==> src/rtl/instr_fetch_unit_pkg.sv <==
// Shared fetch/decode definitions: FSM state encoding, instruction field positions, opcodes.
// Latency: none (types, constants and a pure helper function only).
// Backpressure: not applicable.
package instr_fetch_unit_pkg;

  // Fetch FSM encoding; the values are fixed because other blocks decode them.
  typedef enum logic [1:0] {
    ST_IDLE = 2'd0,
    ST_WAIT = 2'd1,
    ST_DONE = 2'd2
  } fetch_state_t;

  // MIPS-style instruction field bit positions.
  localparam int OPCODE_HI = 31;
  localparam int OPCODE_LO = 26;
  localparam int RS_HI     = 25;
  localparam int RS_LO     = 21;
  localparam int RT_HI     = 20;
  localparam int RT_LO     = 16;
  localparam int RD_HI     = 15;
  localparam int RD_LO     = 11;
  localparam int SHAMT_HI  = 10;
  localparam int SHAMT_LO  = 6;
  localparam int FUNCT_HI  = 5;
  localparam int FUNCT_LO  = 0;
  localparam int IMM_HI    = 15;
  localparam int IMM_LO    = 0;

  // Opcodes shared with the control unit.
  localparam logic [5:0] OP_RTYPE = 6'h00;
  localparam logic [5:0] OP_ADDI  = 6'h08;
  localparam logic [5:0] OP_LW    = 6'h23;

  // Memory is word addressed; the byte offset is dropped, never used to rotate data.
  function automatic logic [31:0] word_align(input logic [31:0] addr);
    return addr & 32'hFFFF_FFFC;
  endfunction

endpackage

==> src/rtl/instr_field_split.sv <==
// Slices a latched instruction word into its opcode, register, shift, function and immediate fields.
// Latency: purely combinational, zero cycles.
// Backpressure: none; outputs follow instr directly.
module instr_field_split
  import instr_fetch_unit_pkg::*;
(
  input  logic [31:0] instr,
  output logic [5:0]  OPCODE,
  output logic [4:0]  rs,
  output logic [4:0]  rt,
  output logic [4:0]  rd,
  output logic [4:0]  shamt,
  output logic [5:0]  funct,
  output logic [15:0] imm16
);

  assign OPCODE = instr[OPCODE_HI:OPCODE_LO];
  assign rs     = instr[RS_HI:RS_LO];
  assign rt     = instr[RT_HI:RT_LO];
  assign rd     = instr[RD_HI:RD_LO];
  assign shamt  = instr[SHAMT_HI:SHAMT_LO];
  assign funct  = instr[FUNCT_HI:FUNCT_LO];
  assign imm16  = instr[IMM_HI:IMM_LO];

endmodule

==> src/rtl/instr_fetch_unit.sv <==
// Fetch stage: reads the word at pc from synchronous memory, latches it and exposes decoded fields.
// Latency: fetch_done is high in the cycle after edge start+MEM_LATENCY; a start in DONE adds no bubble.
// Backpressure: none; fetch_start is dropped while WAIT, flush aborts. Option macro: FETCH_ALIGN_CHECK_EN.
module instr_fetch_unit #(
  parameter int MEM_LATENCY = 2  // 1..15 cycles from mem_rd first high to mem_rdata valid
) (
  input  logic        clk,
  input  logic        reset,
  input  logic        fetch_start,
  input  logic        flush,
  input  logic [31:0] pc,
  input  logic [31:0] mem_rdata,
  output logic [31:0] mem_addr,
  output logic        mem_rd,
  output logic [31:0] instr,
  output logic [5:0]  OPCODE,
  output logic [4:0]  rs,
  output logic [4:0]  rt,
  output logic [4:0]  rd,
  output logic [4:0]  shamt,
  output logic [5:0]  funct,
  output logic [15:0] imm16,
  output logic [31:0] pc_plus4,
  output logic        busy,
  output logic        fetch_done,
  output logic        align_err
);
  import instr_fetch_unit_pkg::*;

  localparam int CNT_W = $clog2(MEM_LATENCY + 1);

  fetch_state_t     state, state_nxt;
  logic [CNT_W-1:0] cnt, cnt_nxt;
  logic             accept;   // start taken with a memory read: latch address and pc+4
  logic             capture;  // last WAIT cycle: memory data is valid now
`ifdef FETCH_ALIGN_CHECK_EN
  logic             misalign; // start taken with a misaligned pc: skip the read
  logic             align_err_q;
`endif

  // Next state and datapath strobes; DONE accepts a new start exactly like IDLE.
  always_comb begin
    state_nxt = state;
    cnt_nxt   = cnt;
    accept    = 1'b0;
    capture   = 1'b0;
`ifdef FETCH_ALIGN_CHECK_EN
    misalign  = 1'b0;
`endif
    case (state)
      ST_IDLE, ST_DONE: begin
        state_nxt = ST_IDLE;
        if (fetch_start && !flush) begin
`ifdef FETCH_ALIGN_CHECK_EN
          if (pc[1:0] != 2'b00) begin
            misalign  = 1'b1;
            state_nxt = ST_DONE;
          end else begin
`else
          begin
`endif
            accept    = 1'b1;
            cnt_nxt   = CNT_W'(MEM_LATENCY - 1);
            state_nxt = ST_WAIT;
          end
        end
      end
      ST_WAIT: begin
        if (flush) begin
          state_nxt = ST_IDLE;
        end else if (cnt == '0) begin
          capture   = 1'b1;
          state_nxt = ST_DONE;
        end else begin
          cnt_nxt = cnt - 1'b1;
        end
      end
      default: state_nxt = ST_IDLE;
    endcase
  end

  // FSM state and latency counter registers.
  always_ff @(posedge clk or negedge reset) begin
    if (!reset) begin
      state <= ST_IDLE;
      cnt   <= '0;
    end else begin
      state <= state_nxt;
      cnt   <= cnt_nxt;
    end
  end

  // Address, pc+4 and instruction latches; a flush leaves them untouched.
  always_ff @(posedge clk or negedge reset) begin
    if (!reset) begin
      mem_addr <= '0;
      pc_plus4 <= '0;
      instr    <= '0;
    end else begin
      if (accept) begin
        mem_addr <= word_align(pc);
        pc_plus4 <= pc + 32'd4;
      end
      if (capture) begin
        instr <= mem_rdata;
      end
    end
  end

`ifdef FETCH_ALIGN_CHECK_EN
  // Alignment error is held only for the DONE cycle that the misaligned start produced.
  always_ff @(posedge clk or negedge reset) begin
    if (!reset) begin
      align_err_q <= 1'b0;
    end else begin
      align_err_q <= misalign;
    end
  end
  assign align_err = align_err_q;
`else
  assign align_err = 1'b0;
`endif

  assign mem_rd     = (state == ST_WAIT);
  assign fetch_done = (state == ST_DONE);
  assign busy       = (state != ST_IDLE);

  instr_field_split u_split (
    .instr  (instr),
    .OPCODE (OPCODE),
    .rs     (rs),
    .rt     (rt),
    .rd     (rd),
    .shamt  (shamt),
    .funct  (funct),
    .imm16  (imm16)
  );

endmodule

==> config.mk <==
export PLATFORM = ihp-sg13g2
export DESIGN_NAME = instr_fetch_unit
export DESIGN_NICKNAME = d
export VERILOG_FILES = /design/src/rtl/instr_fetch_unit_pkg.sv /design/src/rtl/instr_field_split.sv /design/src/rtl/instr_fetch_unit.sv
export SDC_FILE = /design/constraint.sdc
export NUM_CORES = 1
export LEC_CHECK = 0
export BUFFER_PORTS_ARGS = -buffer_cell sg13g2_buf_2
export CAP_MARGIN = 15
export CORE_ASPECT_RATIO = 2
export CORE_MARGIN = 25
export CORE_UTILIZATION = 50
export CTS_BUF_LIST = sg13g2_buf_8
export DETAILED_ROUTE_END_ITERATION = 10
export PLACE_DENSITY = 0.83
export SLEW_MARGIN = 15
export SYNTH_ARGS = -nofsm -noshare
export SYNTH_HDL_FRONTEND = slang
export SYNTH_SLANG_ARGS = --single-unit
==> constraint.sdc <==
create_clock -name clk -period 3.3 [get_ports clk]
set_input_delay 0.33 -clock clk [delete_from_list [all_inputs] [get_ports clk]]
set_output_delay 0.33 -clock clk [all_outputs]
set_load 0.02 [all_outputs]
==> qor.txt, run 1 <==
WORST HOLD PATH
--------------------------------------------------------------------------------------------------------
Source of the worst hold timing path                                                              cnt[1]
Min-Delay Path Class                                                                             reg2reg

TIMING
--------------------------------------------------------------------------------------------------------
Number of max-fanout violations in the final report                                                    1
Unrepaired setup endpoints after global routing                                                    false
Skew final                                                                                   0.005490 ns
Number of max-slew violations in the final report                                                      0
Headroom to the max-slew limit                                                                    81.14%
Worst Hold Margin                                                                              0.2783 ns
Setup violators final                                                                                  0
Transition time at the pin with the least slew margin                                          0.4729 ns
Clock period minus final worst setup slack                                                      1.545 ns
Fin crit share                                                                                    46.82%
Smallest setup slack after layout                                                               1.755 ns
Number of hold violations in the final report                                                          0
Fmax achieved                                                                                  647.3 MHz
Final TNS setup                                                                                     0 ns

SYNTHESIS
--------------------------------------------------------------------------------------------------------
Yosys warning total                                                                                    1
Post-Synthesis Cell Area                                                                        8658 um2
Number of instances in the synthesized netlist                                                       452
Synthesis-stage register bit count                                                                    98
Per-instance average area after synthesis                                                      19.16 um2
Post-synthesis mux area share                                                                     10.92%
Most instantiated flip-flop cell in the synthesis netlist                                   sg13g2_dfrbpq_1
Dominant combinational cell family by area after synthesis                                  simple AND/OR/NAND/NOR gates
Area fraction in compound gates after synthesis                                                   6.495%
Simple-gate portion of the synthesized area                                                       16.47%
Number of distinct library cells after synthesis                                                      32
Fraction of synthesized cell area in xor and xnor cells                                           2.179%
Post-synthesis sequential area ratio                                                              55.45%

POWER
--------------------------------------------------------------------------------------------------------
Total power consumption of the routed design                                                    4.290 mW
Cell area power density                                                                     400.0 nW/um2
Internal Pwr Total                                                                              3.047 mW
Comb pwr share                                                                                     30.8%
Clock network power share                                                                          16.0%
Part of the power in registers                                                                     53.2%
Net switching power                                                                             1.243 mW
Sw Ratio                                                                                          28.97%
Maximum resistive drop on vdd                                                                 0.003681 V
Lkg Pwr                                                                                         451.2 nW

CRITICAL PATH
--------------------------------------------------------------------------------------------------------
Chain of cells forming the critical path                                                    nor2_2, nand2_1, buf_1, buf_1, buf_1, buf_1, mux2_1
Logic depth of the worst path, buffers included                                                        7
Buffers & Inverters on Critical Path                                                                   4
Reg2reg setup slack                                                                              1.76 ns
Crit Reg-Reg Startpoint                                                                         state[0]
Worst R2R End                                                                                mem_addr[7]
CP arrival                                                                                       1.66 ns
Most prevalent standard cell on the critical path                                           sg13g2_buf_1
Launching element of the worst setup path                                                       state[0]
Worst path required time                                                                         3.41 ns
Sort of element at the end of the critical path                                                flip-flop
Startpoint type of the worst setup path                                                        flip-flop
CP Max Fanout                                                                                          8
Reg2Reg Depth                                                                                          7
Critical Path Sink                                                                           mem_addr[7]
Slowest library cell on the worst path                                                      sg13g2_dfrbpq_1
Cell family contributing the most delay on the critical path                                buffers and inverters
Path type of the worst setup path                                                                reg2reg
Max incr delay on CP                                                                             0.27 ns

CLOCK TREE
--------------------------------------------------------------------------------------------------------
Total CTS buffers                                                                                     17
Clock tree buffer depth                                                                                2
Sink Count                                                                                            98
Cts hold-fix bufs                                                                                      0
Clock root cell                                                                             sg13g2_buf_8
Post-CTS clock slew at the launch and capture registers of the worst setup and hold paths        0.03 ns
Source-to-sink clock delay at the later pin of the worst-skew pair                               0.23 ns
H-tree depth reported by CTS                                                                           4
TritonCTS clock tree                                                                                done
Post-cts repair resize count                                                                           0
Number of buffers inserted by post-CTS setup repair                                                    0

RUN STATUS
--------------------------------------------------------------------------------------------------------
Status                                                                                      finished with violations
Violated checks                                                                             max-fanout violations

FLOORPLAN
--------------------------------------------------------------------------------------------------------
Die X                                                                                           143.1 um
Die Span Y                                                                                      236.1 um
Row cnt                                                                                               48
Overall die area                                                                              33,770 um2
Tap Cells                                                                                              0
Effective utilization at floorplan                                                                51.78%
CORE AREA                                                                                     16,720 um2
Num ports                                                                                            216

PLACEMENT
--------------------------------------------------------------------------------------------------------
Number of buffer cells added on primary ports                                                        212
Routability congestion estimate                                                                   0.6063
Half-perimeter wire length after placement                                                     18,870 um
Total cell area at the placement stage                                                        10,250 um2
Post-placement worst setup slack                                                                1.672 ns

ROUTING
--------------------------------------------------------------------------------------------------------
Metal3 Routed Length                                                                             9438 um
Routed wl Metal4                                                                                  816 um
Number of vias per cell after detailed routing                                                     6.198
Router iterations before antenna repair                                                                4
Drc violations                                                                                         0
Routed via count                                                                                   4,103
Sum of routed wire segments on Metal2                                                          12,220 um
Number of DRC markers after the initial detailed-route iteration                                     377
Antenna-violating nets left                                                                            0
Routed length per placed instance                                                               33.95 um
Routed wire length                                                                             22,470 um

LAYOUT
--------------------------------------------------------------------------------------------------------
Summed area of non-filler cells in the final layout                                           10,720 um2
Top library cells by usage in the layout, fill and taps aside                               sg13g2_buf_2 (212), sg13g2_dfrbpq_1 (98), sg13g2_mux2_1 (51), sg13g2_buf_1 (44), sg13g2_nand2_1 (36)
Commonest non-fill, non-tap cell in the layout                                              sg13g2_buf_2
Layout cell share with drive strength beyond 1                                                    35.50%
Count of antenna diodes in the layout                                                                  0
P&R area growth vs syn                                                                            23.87%
Fillers                                                                                              818
Final net count                                                                                      718

JOB
--------------------------------------------------------------------------------------------------------
Number of maximum-capacitance violations                                                               0

GLOBAL ROUTE
--------------------------------------------------------------------------------------------------------
Global-route total usage across every layer                                                       9.109%
Vias in the first global route                                                                     4,122
Aggregate global routing overflow                                                                      0
Largest net degree at the start of global routing                                                     17
First-pass GRT wire length                                                                     32,320 um
Initial antenna violation count                                                                        0

[worst reg2reg max path, delay by kind of cell (launching register included)]
family,cells,stage delay [ns]
buffers and inverters,4,0.71
DFF,1,0.27
muxes,1,0.20
and+or+nand+nor,2,0.24
[cell families after synthesis]
| group | after synthesis |
|---|---|
| and+or+nand+nor | 144 |
| DFF | 98 |
| buffers and inverters | 90 |
| AOI/OAI and AO/OA | 54 |
| muxes | 52 |
| xor gates and xnor gates | 13 |
| other | 1 |
[synthesized netlist by cell type (all sizes together) (8+ instances only)]
| library cell | count | share of area, % |
|---|---|---|
| mux2 | 52 | 11 |
| nand2 | 36 | 3.0 |
| inv | 11 | 0.69 |
| nand4 | 17 | 2.1 |
| dfrbpq | 98 | 55 |
| and3 | 10 | 1.5 |
| o21ai | 29 | 3.0 |
| nor3 | 10 | 1.1 |
| a21o | 15 | 2.2 |
| buf | 79 | 7.7 |
| nand3 | 30 | 3.1 |
| or4 | 12 | 2.0 |
| xnor2 | 8 | 1.3 |
[metal layers]
layer   track usage (%)  share of wire (%)
Metal2            24.51                 54
Metal3            12.77                 42
Metal5                0                  0
Metal4           0.4545                3.6
[area by class of cell]
type	count	area (um2)	area share, %
flip-flops and latches	98	4801	44.76
multi-input cells	263	3123	29.12
repair buffers	256	2243	20.91
clock buffers	17	401.0	3.739
clock inverters	14	76.20	0.7105
inverters	11	59.88	0.5583
tie cells	3	21.77	0.2030
[worst min path at each step]
stage	to	cells past startpoint
3_5_place_dp	cnt[1]	1
5_1_grt	instr[17]	2
4_1_cts	instr[14]	2
2_1_floorplan	cnt[1]	1
6_report	cnt[1]	1
3_3_place_gp	cnt[1]	1
[flip-flops by register name, summed over array words and instances, names as in the netlist]
| name | flops |
|---|---|
| pc_plus4 | 32 |
| cnt | 2 |
| mem_addr | 30 |
| state | 2 |
| instr | 32 |
[power by group through the flow]
stage,Sequential (mW),Combinational (mW),Clock (mW)
final,2.28,1.32,0.687
after global routing,2.32,1.41,0.748
after floorplan,2.46,0.572,0
after CTS,2.28,1.35,0.702
after global placement,2.28,1.32,0
after detailed placement,2.29,1.34,0
[stage by stage]
step / utilization (%) / std cells
floorplan: - / 454
global placement: 61.28 / 631
detailed placement: 61.28 / 631
CTS: 64.14 / 662
global route: 64.14 / 662
finish: 64.14 / 662
Power figures use the tool's default switching activity.
==> run 2, diff against run 1 <==
--- a/config.mk
+++ b/config.mk
@@ -5,6 +5,7 @@
 export SDC_FILE = /design/constraint.sdc
 export NUM_CORES = 1
 export LEC_CHECK = 0
+export ABC_AREA = 1
 export BUFFER_PORTS_ARGS = -buffer_cell sg13g2_buf_2
 export CAP_MARGIN = 15
 export CORE_ASPECT_RATIO = 2
@@ -12,7 +13,7 @@
 export CORE_UTILIZATION = 50
 export CTS_BUF_LIST = sg13g2_buf_8
 export DETAILED_ROUTE_END_ITERATION = 10
-export PLACE_DENSITY = 0.83
+export PLACE_DENSITY = 0.84
 export SLEW_MARGIN = 15
 export SYNTH_ARGS = -nofsm -noshare
 export SYNTH_HDL_FRONTEND = slang
==> constraint.sdc (replaced) <==
create_clock -name clk -period 1.6 [get_ports clk]
set_input_delay 0.16 -clock clk [delete_from_list [all_inputs] [get_ports clk]]
set_output_delay 0.16 -clock clk [all_outputs]
set_load 0.02 [all_outputs]
==> run 2 against run 1 <==
  * The run ends with max-fanout violations, negative setup slack unresolved
  * Die area decreased by 5.3%
  * Sequential share of layout area decreased by 0.55 points
  * Core utilization increased by 4.7 points
  * Clock skew decreased by 0.0014 ns
  * Largest power group unchanged
==> qor.txt, run 2 <==
CRITICAL PATH
--------------------------------------------------------------------------------------------------------
Slowest library cell on the worst path                                                      sg13g2_nand4_1
Reg2Reg Depth                                                                                          6   -1
Most prevalent standard cell on the critical path                                           sg13g2_nor3_2
CP arrival                                                                                       1.88 ns   +0.22 ns
Path type of the worst setup path                                                                 in2reg
Chain of cells forming the critical path                                                    buf_16, nand2_2, nor3_2, nand4_1, buf_2, nor3_2, nand4_1, buf_1, nor3_2, nand4_1, nor3_2, nand3_1, nor3_2, nand2_1, nand2_1, nand3_1
Crit Reg-Reg Startpoint                                                                         state[0]
Reg2reg setup slack                                                                              0.23 ns   -1.53 ns
Cell family contributing the most delay on the critical path                                simple AND/OR/NAND/NOR gates
Startpoint type of the worst setup path                                                       input port
Buffers & Inverters on Critical Path                                                                   3   -1
Max incr delay on CP                                                                             0.18 ns   -0.09 ns
Worst R2R End                                                                                  instr[13]
CP Max Fanout                                                                                          6   -2
Sort of element at the end of the critical path                                                flip-flop
Worst path required time                                                                         1.71 ns   -1.70 ns

LAYOUT
--------------------------------------------------------------------------------------------------------
Fin cells                                                                                            733   +11%
Commonest non-fill, non-tap cell in the layout                                              sg13g2_buf_2
Final net count                                                                                      789   +9.9%
Top library cells by usage in the layout, fill and taps aside                               sg13g2_buf_2 (216), sg13g2_dfrbpq_1 (98), sg13g2_buf_1 (93), sg13g2_inv_1 (66), sg13g2_nand2_1 (54)
Layout cell share with drive strength beyond 1                                                    35.20%   -0.30 points
Count of antenna diodes in the layout                                                                  0   unchanged
Top Registers                                                                               instr x32, pc_plus4 x32, mem_addr x30
Summed area of non-filler cells in the final layout                                           10,860 um2   +1.3%
P&R area growth vs syn                                                                            35.25%
Fillers                                                                                              722   -12%

FLOORPLAN
--------------------------------------------------------------------------------------------------------
Tap Cells                                                                                              0   unchanged
Effective utilization at floorplan                                                                50.89%   -0.89 points
Overall die area                                                                              32,000 um2   -5.3%
Die Span Y                                                                                      229.2 um   -2.9%
Row cnt                                                                                               47   -2.1%
Die X                                                                                           139.6 um   -2.4%
CORE AREA                                                                                     15,780 um2   -5.7%
Num ports                                                                                            216   unchanged

CLOCK TREE
--------------------------------------------------------------------------------------------------------
Total CTS buffers                                                                                     17   unchanged
Cts hold-fix bufs                                                                                      0   unchanged
TritonCTS clock tree                                                                                done
Clock root cell                                                                             sg13g2_buf_8
Source-to-sink clock delay at the later pin of the worst-skew pair                               0.23 ns   about the same
H-tree depth reported by CTS                                                                           4   unchanged
Post-CTS clock slew at the launch and capture registers of the worst setup and hold paths        0.03 ns   about the same
Sink Count                                                                                            98   unchanged
Clock tree buffer depth                                                                                2   unchanged

SYNTHESIS
--------------------------------------------------------------------------------------------------------
Most instantiated flip-flop cell in the synthesis netlist                                   sg13g2_dfrbpq_1
Most area-hungry cell type in the Yosys netlist                                             sg13g2_dfrbpq_1
Number of distinct library cells after synthesis                                                      22   -31%
Post-Synthesis Cell Area                                                                        8029 um2   -7.3%
Commonest cells in the synthesized netlist                                                  sg13g2_dfrbpq_1 (98), sg13g2_buf_1 (66), sg13g2_nand2_1 (58)
Number of instances in the synthesized netlist                                                       452   unchanged
Post-synthesis sequential area ratio                                                              59.80%   +4.3 points
Most numerous cell in the Yosys netlist                                                     sg13g2_dfrbpq_1
Synthesis-stage register bit count                                                                    98   unchanged
Main area contributors after synthesis                                                      sg13g2_dfrbpq_1 (60%), sg13g2_mux2_1 (9.5%), sg13g2_buf_1 (6.0%)
Yosys warning total                                                                                    1   unchanged
Per-instance average area after synthesis                                                      17.76 um2   -7.3%
Share of Yosys cell area claimed by the top area cell type                                        59.80%   +4.3 points

ROUTING
--------------------------------------------------------------------------------------------------------
Routed via count                                                                                   3,879   -5.5%
Router iterations before antenna repair                                                                4   unchanged
Antenna-violating nets left                                                                            0   unchanged
Routed wire length                                                                             21,240 um   -5.5%
Number of vias per cell after detailed routing                                                     5.292   -15%
Drc violations                                                                                         0   unchanged
Routed length per placed instance                                                               28.98 um   -15%
Number of DRC markers after the initial detailed-route iteration                                     175   -54%

GLOBAL ROUTE
--------------------------------------------------------------------------------------------------------
Vias in the first global route                                                                     4,191   +1.7%
Aggregate global routing overflow                                                                      0   unchanged
First-pass GRT wire length                                                                     31,510 um   -2.5%
Global-route total usage across every layer                                                       9.176%   +0.067 points
Largest net degree at the start of global routing                                                     17   unchanged
Initial antenna violation count                                                                        0   unchanged

TIMING
--------------------------------------------------------------------------------------------------------
Headroom to the max-slew limit                                                                    87.22%   +6.1 points
Fmax achieved                                                                                  564.5 MHz
Setup violators final                                                                                  8   +8
Skew final                                                                                   0.004104 ns   -0.001385 ns
Unrepaired setup endpoints after global routing                                                     true
Clock period minus final worst setup slack                                                      1.772 ns
Number of hold violations in the final report                                                          0   unchanged
Number of max-slew violations in the final report                                                      0   unchanged
Fin crit share                                                                                    110.7%
Transition time at the pin with the least slew margin                                          0.3205 ns   -0.1524 ns
Smallest setup slack after layout                                                             -0.1715 ns   -1.927 ns
Number of max-fanout violations in the final report                                                    1   unchanged

PLACEMENT
--------------------------------------------------------------------------------------------------------
Routability congestion estimate                                                                   0.6494   +7.1%
Placed cell count                                                                                    661   +4.8%
Total cell area at the placement stage                                                          9972 um2   -2.7%
Number of buffer cells added on primary ports                                                        212   unchanged
Half-perimeter wire length after placement                                                     16,610 um   -12%

WORST HOLD PATH
--------------------------------------------------------------------------------------------------------
Hold Path Sink                                                                                 instr[25]
Worst hold path stage count                                                                            2   +1
Min-Delay Path Class                                                                              in2reg
Source of the worst hold timing path                                                        mem_rdata[25]

POWER
--------------------------------------------------------------------------------------------------------
Lkg Pwr                                                                                         391.8 nW   -13%
Maximum resistive drop on vdd                                                                  0.01367 V   +270%
Cell area power density                                                                     816.2 nW/um2   +100%

RUN STATUS
--------------------------------------------------------------------------------------------------------
Violated checks                                                                             max-fanout violations, negative setup slack
Status                                                                                      finished with violations

JOB
--------------------------------------------------------------------------------------------------------
Number of maximum-capacitance violations                                                               0   unchanged

==> run 2: cell types whose count changed in the layout (fill, tap and decap cells not counted), sizes merged, moves of 7 or more <==
| cell | previous run | this run |
|---|---|---|
| a21o | 15 | 4 |
| a21oi | 4 | 13 |
| and3 | 10 | 0 |
| and4 | 7 | 0 |
| buf | 273 | 332 |
| inv | 25 | 69 |
| mux2 | 52 | 42 |
| nand2 | 36 | 59 |
| nand3 | 30 | 23 |
| nand4 | 17 | 4 |
| nor2 | 6 | 26 |
| o21ai | 29 | 39 |
| or4 | 12 | 0 |
==> run 2: metal layers <==
metal,GRT usage [%],wire (um),vias up
Metal4,0.5633,495,0
Metal5,0,0,-
Metal2,19.76,9524,1771
Metal1,-,-,2032
Metal3,16.71,11220,76
==> run 2: metrics by stage <==
step	setup TNS [ns]	util, %	total power [mW]	hold slack [ns]	setup slack, ns
finish	-0.7668	68.83	8.863	0.1181	-0.1715
floorplan	-1.408	-	6.234	0.2457	-0.2758
global placement	-2.194	63.21	7.408	0.2548	-0.2882
CTS	-0.08888	69.40	8.916	0.1060	-0.04561
global route	-2.093	68.83	9.241	0.09922	-0.3100
detailed placement	-2.112	63.21	7.466	0.2792	-0.3152
==> run 2: power breakdown <==
| part | total [mW] | internal [mW] | switching [mW] |
|---|---|---|---|
| Clock | 1.41 | 0.801 | 0.604 |
| Combinational | 2.73 | 1.13 | 1.60 |
| Sequential | 4.73 | 4.38 | 0.352 |
==> run 2: worst reg2reg max path: cells and delay by family (launching register included) <==
family,cells,stage delay [ns]
flops,1,0.18
buf+inv,2,0.34
mux,1,0.23
simple gates,3,0.49
==> run 2: area by class of cell <==
type | count | area [um2] | share of cell area (%)
Clock buffer | 17 | 401.0 | 3.693
Inverter | 55 | 304.8 | 2.807
Sequential cell | 98 | 4801 | 44.21
Timing Repair Buffer | 315 | 2780 | 25.60
Multi-Input combinational cell | 231 | 2475 | 22.79
Tie cell | 3 | 21.77 | 0.2005
Clock inverter | 14 | 76.20 | 0.7018
==> run 2: cell families (layout without fill, tap and decap cells) <==
family	count (synthesis)	in the layout	synth area share, %
AOI/OAI and AO/OA	57	57	6.644
xor gates and xnor gates	8	8	1.446
buffers and inverters	122	401	9.831
DFF	98	98	59.80
muxes	42	42	9.492
other	1	3	0.09040
and+or+nand+nor	124	124	12.70
==> run 2: worst max-delay path by stage <==
stage / depth (start not counted) / slack, ns / from / end
floorplan: 13 / -0.28 / pc[3] / pc_plus4[29]
global placement: 17 / -0.29 / pc[3] / pc_plus4[28]
detailed placement: 17 / -0.32 / pc[3] / pc_plus4[28]
CTS: 16 / -0.05 / pc[3] / pc_plus4[29]
global route: 16 / -0.31 / pc[3] / pc_plus4[29]
finish: 16 / -0.17 / pc[3] / pc_plus4[29]
==> run 2: what timing repair did <==
action / 4_1_cts / 5_1_grt
setup buffers: 58 / 6
pin swaps: 1 / 11
resized for setup: 9 / 11
cloned: 0 / 0
endpoints found under the setup margin: 5 / 20
==> run 3, diff against run 2 <==
--- a/config.mk
+++ b/config.mk
@@ -6,7 +6,7 @@
 export NUM_CORES = 1
 export LEC_CHECK = 0
 export ABC_AREA = 1
-export BUFFER_PORTS_ARGS = -buffer_cell sg13g2_buf_2
+export BUFFER_PORTS_ARGS = -buffer_cell sg13g2_buf_4
 export CAP_MARGIN = 15
 export CORE_ASPECT_RATIO = 2
 export CORE_MARGIN = 25
@@ -14,6 +14,7 @@
 export CTS_BUF_LIST = sg13g2_buf_8
 export DETAILED_ROUTE_END_ITERATION = 10
 export PLACE_DENSITY = 0.84
+export REMOVE_ABC_BUFFERS = 1
 export SLEW_MARGIN = 15
 export SYNTH_ARGS = -nofsm -noshare
 export SYNTH_HDL_FRONTEND = slang
==> run 3 against run 2 <==
  * The flow still finishes with violations (max-fanout violations, negative setup slack)
  * Final area is 8.1% higher
  * Combinational power is 21% higher
  * Hold slack worse by 0.00074 ns
  * Die area stayed put
  * Sequential power is 1% higher
  * Worst setup slack worse by 0.045 ns
  * Flip-flop and latch count stayed put
  * Largest power group unchanged
  * Highest routed layer unchanged
==> qor.txt, run 3 (synthesized netlist as in run 2, its figures left out) <==
RUN STATUS
--------------------------------------------------------------------------------------------------------
Status                                                                                      finished with violations
Violated checks                                                                             max-fanout violations, negative setup slack

CLOCK TREE
--------------------------------------------------------------------------------------------------------
Post-CTS clock slew at the launch and capture registers of the worst setup and hold paths        0.03 ns   about the same
Total CTS buffers                                                                                     17   unchanged
Sink Count                                                                                            98   unchanged
TritonCTS clock tree                                                                                done
Clock tree buffer depth                                                                                2   unchanged
Cts hold-fix bufs                                                                                      0   unchanged
Source-to-sink clock delay at the later pin of the worst-skew pair                               0.23 ns   about the same
H-tree depth reported by CTS                                                                           4   unchanged
Clock root cell                                                                             sg13g2_buf_8

ROUTING
--------------------------------------------------------------------------------------------------------
Router iterations before antenna repair                                                                4   unchanged
Number of DRC markers after the initial detailed-route iteration                                     207   +18%
Routed length per placed instance                                                               29.69 um   +2.5%
Antenna-violating nets left                                                                            0   unchanged
Routed via count                                                                                   3,713   -4.3%
Number of vias per cell after detailed routing                                                     5.297   about the same
Drc violations                                                                                         0   unchanged
Routed wire length                                                                             20,810 um   -2.0%

CRITICAL PATH
--------------------------------------------------------------------------------------------------------
Reg2reg setup slack                                                                              0.33 ns   +0.10 ns
Startpoint type of the worst setup path                                                       input port
Worst path required time                                                                         1.71 ns   about the same
Crit Reg-Reg Startpoint                                                                         state[0]
Sort of element at the end of the critical path                                                flip-flop
Worst R2R End                                                                                  instr[21]
Launching element of the worst setup path                                                          pc[3]
Path type of the worst setup path                                                                 in2reg
Reg2Reg Depth                                                                                          7   +1
CP Max Fanout                                                                                          4   -2
CP arrival                                                                                       1.93 ns   +0.05 ns

PLACEMENT
--------------------------------------------------------------------------------------------------------
Post-placement worst setup slack                                                              -0.3773 ns   -0.06209 ns
Number of buffer cells added on primary ports                                                        212   unchanged
Routability congestion estimate                                                                   0.6188   -4.7%
Placed cell count                                                                                    660   -0.15%
Half-perimeter wire length after placement                                                     17,720 um   +6.7%

FLOORPLAN
--------------------------------------------------------------------------------------------------------
Tap Cells                                                                                              0   unchanged
Overall die area                                                                              32,000 um2   unchanged
Die Span Y                                                                                      229.2 um   unchanged
Effective utilization at floorplan                                                                50.89%   unchanged
Num ports                                                                                            216   unchanged
Row cnt                                                                                               47   unchanged
Die X                                                                                           139.6 um   unchanged
CORE AREA                                                                                     15,780 um2   unchanged

GLOBAL ROUTE
--------------------------------------------------------------------------------------------------------
Initial antenna violation count                                                                        0   unchanged
Metal4 Usage GRT                                                                                0.05777%   -0.51 points
Top Usage Layer GRT                                                                               Metal2
Metal2 Use GR                                                                                     19.17%   -0.59 points
Aggregate global routing overflow                                                                      0   unchanged
First-pass GRT wire length                                                                     30,640 um   -2.8%
Global-route total usage across every layer                                                       8.943%   -0.23 points
Vias in the first global route                                                                     4,025   -4.0%
Largest net degree at the start of global routing                                                     17   unchanged
Global Route Metal3 Usage                                                                         16.73%   +0.022 points

LAYOUT
--------------------------------------------------------------------------------------------------------
Count of antenna diodes in the layout                                                                  0   unchanged
P&R area growth vs syn                                                                            46.17%
Layout cell share with drive strength beyond 1                                                    36.23%   +1.0 points
Commonest non-fill, non-tap cell in the layout                                              sg13g2_buf_4
Final net count                                                                                      757   -4.1%
Top Registers                                                                               instr x32, pc_plus4 x32, mem_addr x30
Top library cells by usage in the layout, fill and taps aside                               sg13g2_buf_4 (210), sg13g2_dfrbpq_1 (98), sg13g2_inv_1 (67), sg13g2_buf_1 (61), sg13g2_nand2_1 (55)
Fin cells                                                                                            701   -4.4%

TIMING
--------------------------------------------------------------------------------------------------------
Headroom to the max-slew limit                                                                    90.28%   +3.1 points
Number of hold violations in the final report                                                          0   unchanged
Clock period minus final worst setup slack                                                      1.816 ns   +0.04453 ns
Smallest setup slack after layout                                                             -0.2160 ns   -0.04453 ns
Fin crit share                                                                                    113.5%   +2.8 points
Number of max-slew violations in the final report                                                      0   unchanged
Number of max-fanout violations in the final report                                                    1   unchanged
Setup violators final                                                                                  7   -1
Unrepaired setup endpoints after global routing                                                     true
Worst Hold Margin                                                                              0.1174 ns   -0.0007430 ns
Fmax achieved                                                                                  550.6 MHz   -2.5%
Skew final                                                                                   0.007305 ns   +0.003201 ns
Transition time at the pin with the least slew margin                                          0.2436 ns   -0.07689 ns

WORST HOLD PATH
--------------------------------------------------------------------------------------------------------
Min-Delay Path Class                                                                              in2reg
Source of the worst hold timing path                                                        mem_rdata[30]
Worst hold path stage count                                                                            2   unchanged
Hold Path Sink                                                                                 instr[30]

POWER
--------------------------------------------------------------------------------------------------------
Maximum resistive drop on vdd                                                                  0.01630 V   +19%
Total power consumption of the routed design                                                    9.497 mW   +7.2%
Lkg Pwr                                                                                         372.1 nW   -5.0%
Cell area power density                                                                     809.3 nW/um2   -0.85%

JOB
--------------------------------------------------------------------------------------------------------
Number of maximum-capacitance violations                                                               0   unchanged

==> run 3: how the worst max path moves through the flow <==
| stage | cells after the start | slack [ns] | to |
|---|---|---|---|
| final | 16 | -0.22 | pc_plus4[29] |
| after global routing | 16 | -0.30 | pc_plus4[29] |
| after CTS | 15 | -0.06 | pc_plus4[31] |
| after detailed placement | 14 | -0.38 | pc_plus4[31] |
| after global placement | 16 | -0.24 | pc_plus4[28] |
| after floorplan | 5 | -1.62 | pc_plus4[11] |
==> run 3: power by group <==
| part | total [mW] | internal, mW | switching, mW |
|---|---|---|---|
| logic | 3.30 | 1.72 | 1.58 |
| clock network | 1.40 | 0.800 | 0.604 |
| registers | 4.79 | 4.38 | 0.413 |
==> run 3: cell type report <==
cell class                      count  area [um2]
Clock buffer                       17       401.0
Clock inverter                     14       76.20
Fill cell                         634        4041
Inverter                           55       306.6
Multi-Input combinational cell    231        2464
Sequential cell                    98        4801
Tie cell                            3       21.77
Timing Repair Buffer              283        3665
==> run 3: metal layers <==
metal	vias to the layer above	wire, um
Metal2	1682	9163
Metal3	58	11290
Metal5	-	0
Metal1	1973	-
Metal4	0	359
==> run 3: timing repair <==
item                       CTS  global route
pin swaps                    4             7
setup endpoints to repair    6             9
setup buffers                5             8
resized for setup            7             7
==> run 3: stage by stage <==
step                      cell area (um2)  setup TNS (ns)  utilization, %
final                               11740         -0.7937           74.39
after global routing                11740          -1.541           74.39
after CTS                           11670         -0.1282           73.96
after detailed placement            11090          -2.928           70.32
after global placement              11090          -1.657           70.32
after floorplan                      7555          -72.68               -
==> run 3: critical path: stages <==
cell and delay [ns]:
sg13g2_buf_16 0.05, sg13g2_nand2_2 0.06, sg13g2_nor3_2 0.08, sg13g2_nand4_1 0.20, sg13g2_nor3_2 0.13, sg13g2_nand4_1 0.13
sg13g2_buf_2 0.11, sg13g2_nor3_2 0.09, sg13g2_nand4_1 0.16, sg13g2_nor3_2 0.12, sg13g2_nand3_1 0.16, sg13g2_nor3_2 0.18
sg13g2_buf_2 0.14, sg13g2_nand2_2 0.06, sg13g2_nand2_1 0.05, sg13g2_nand3_1 0.07
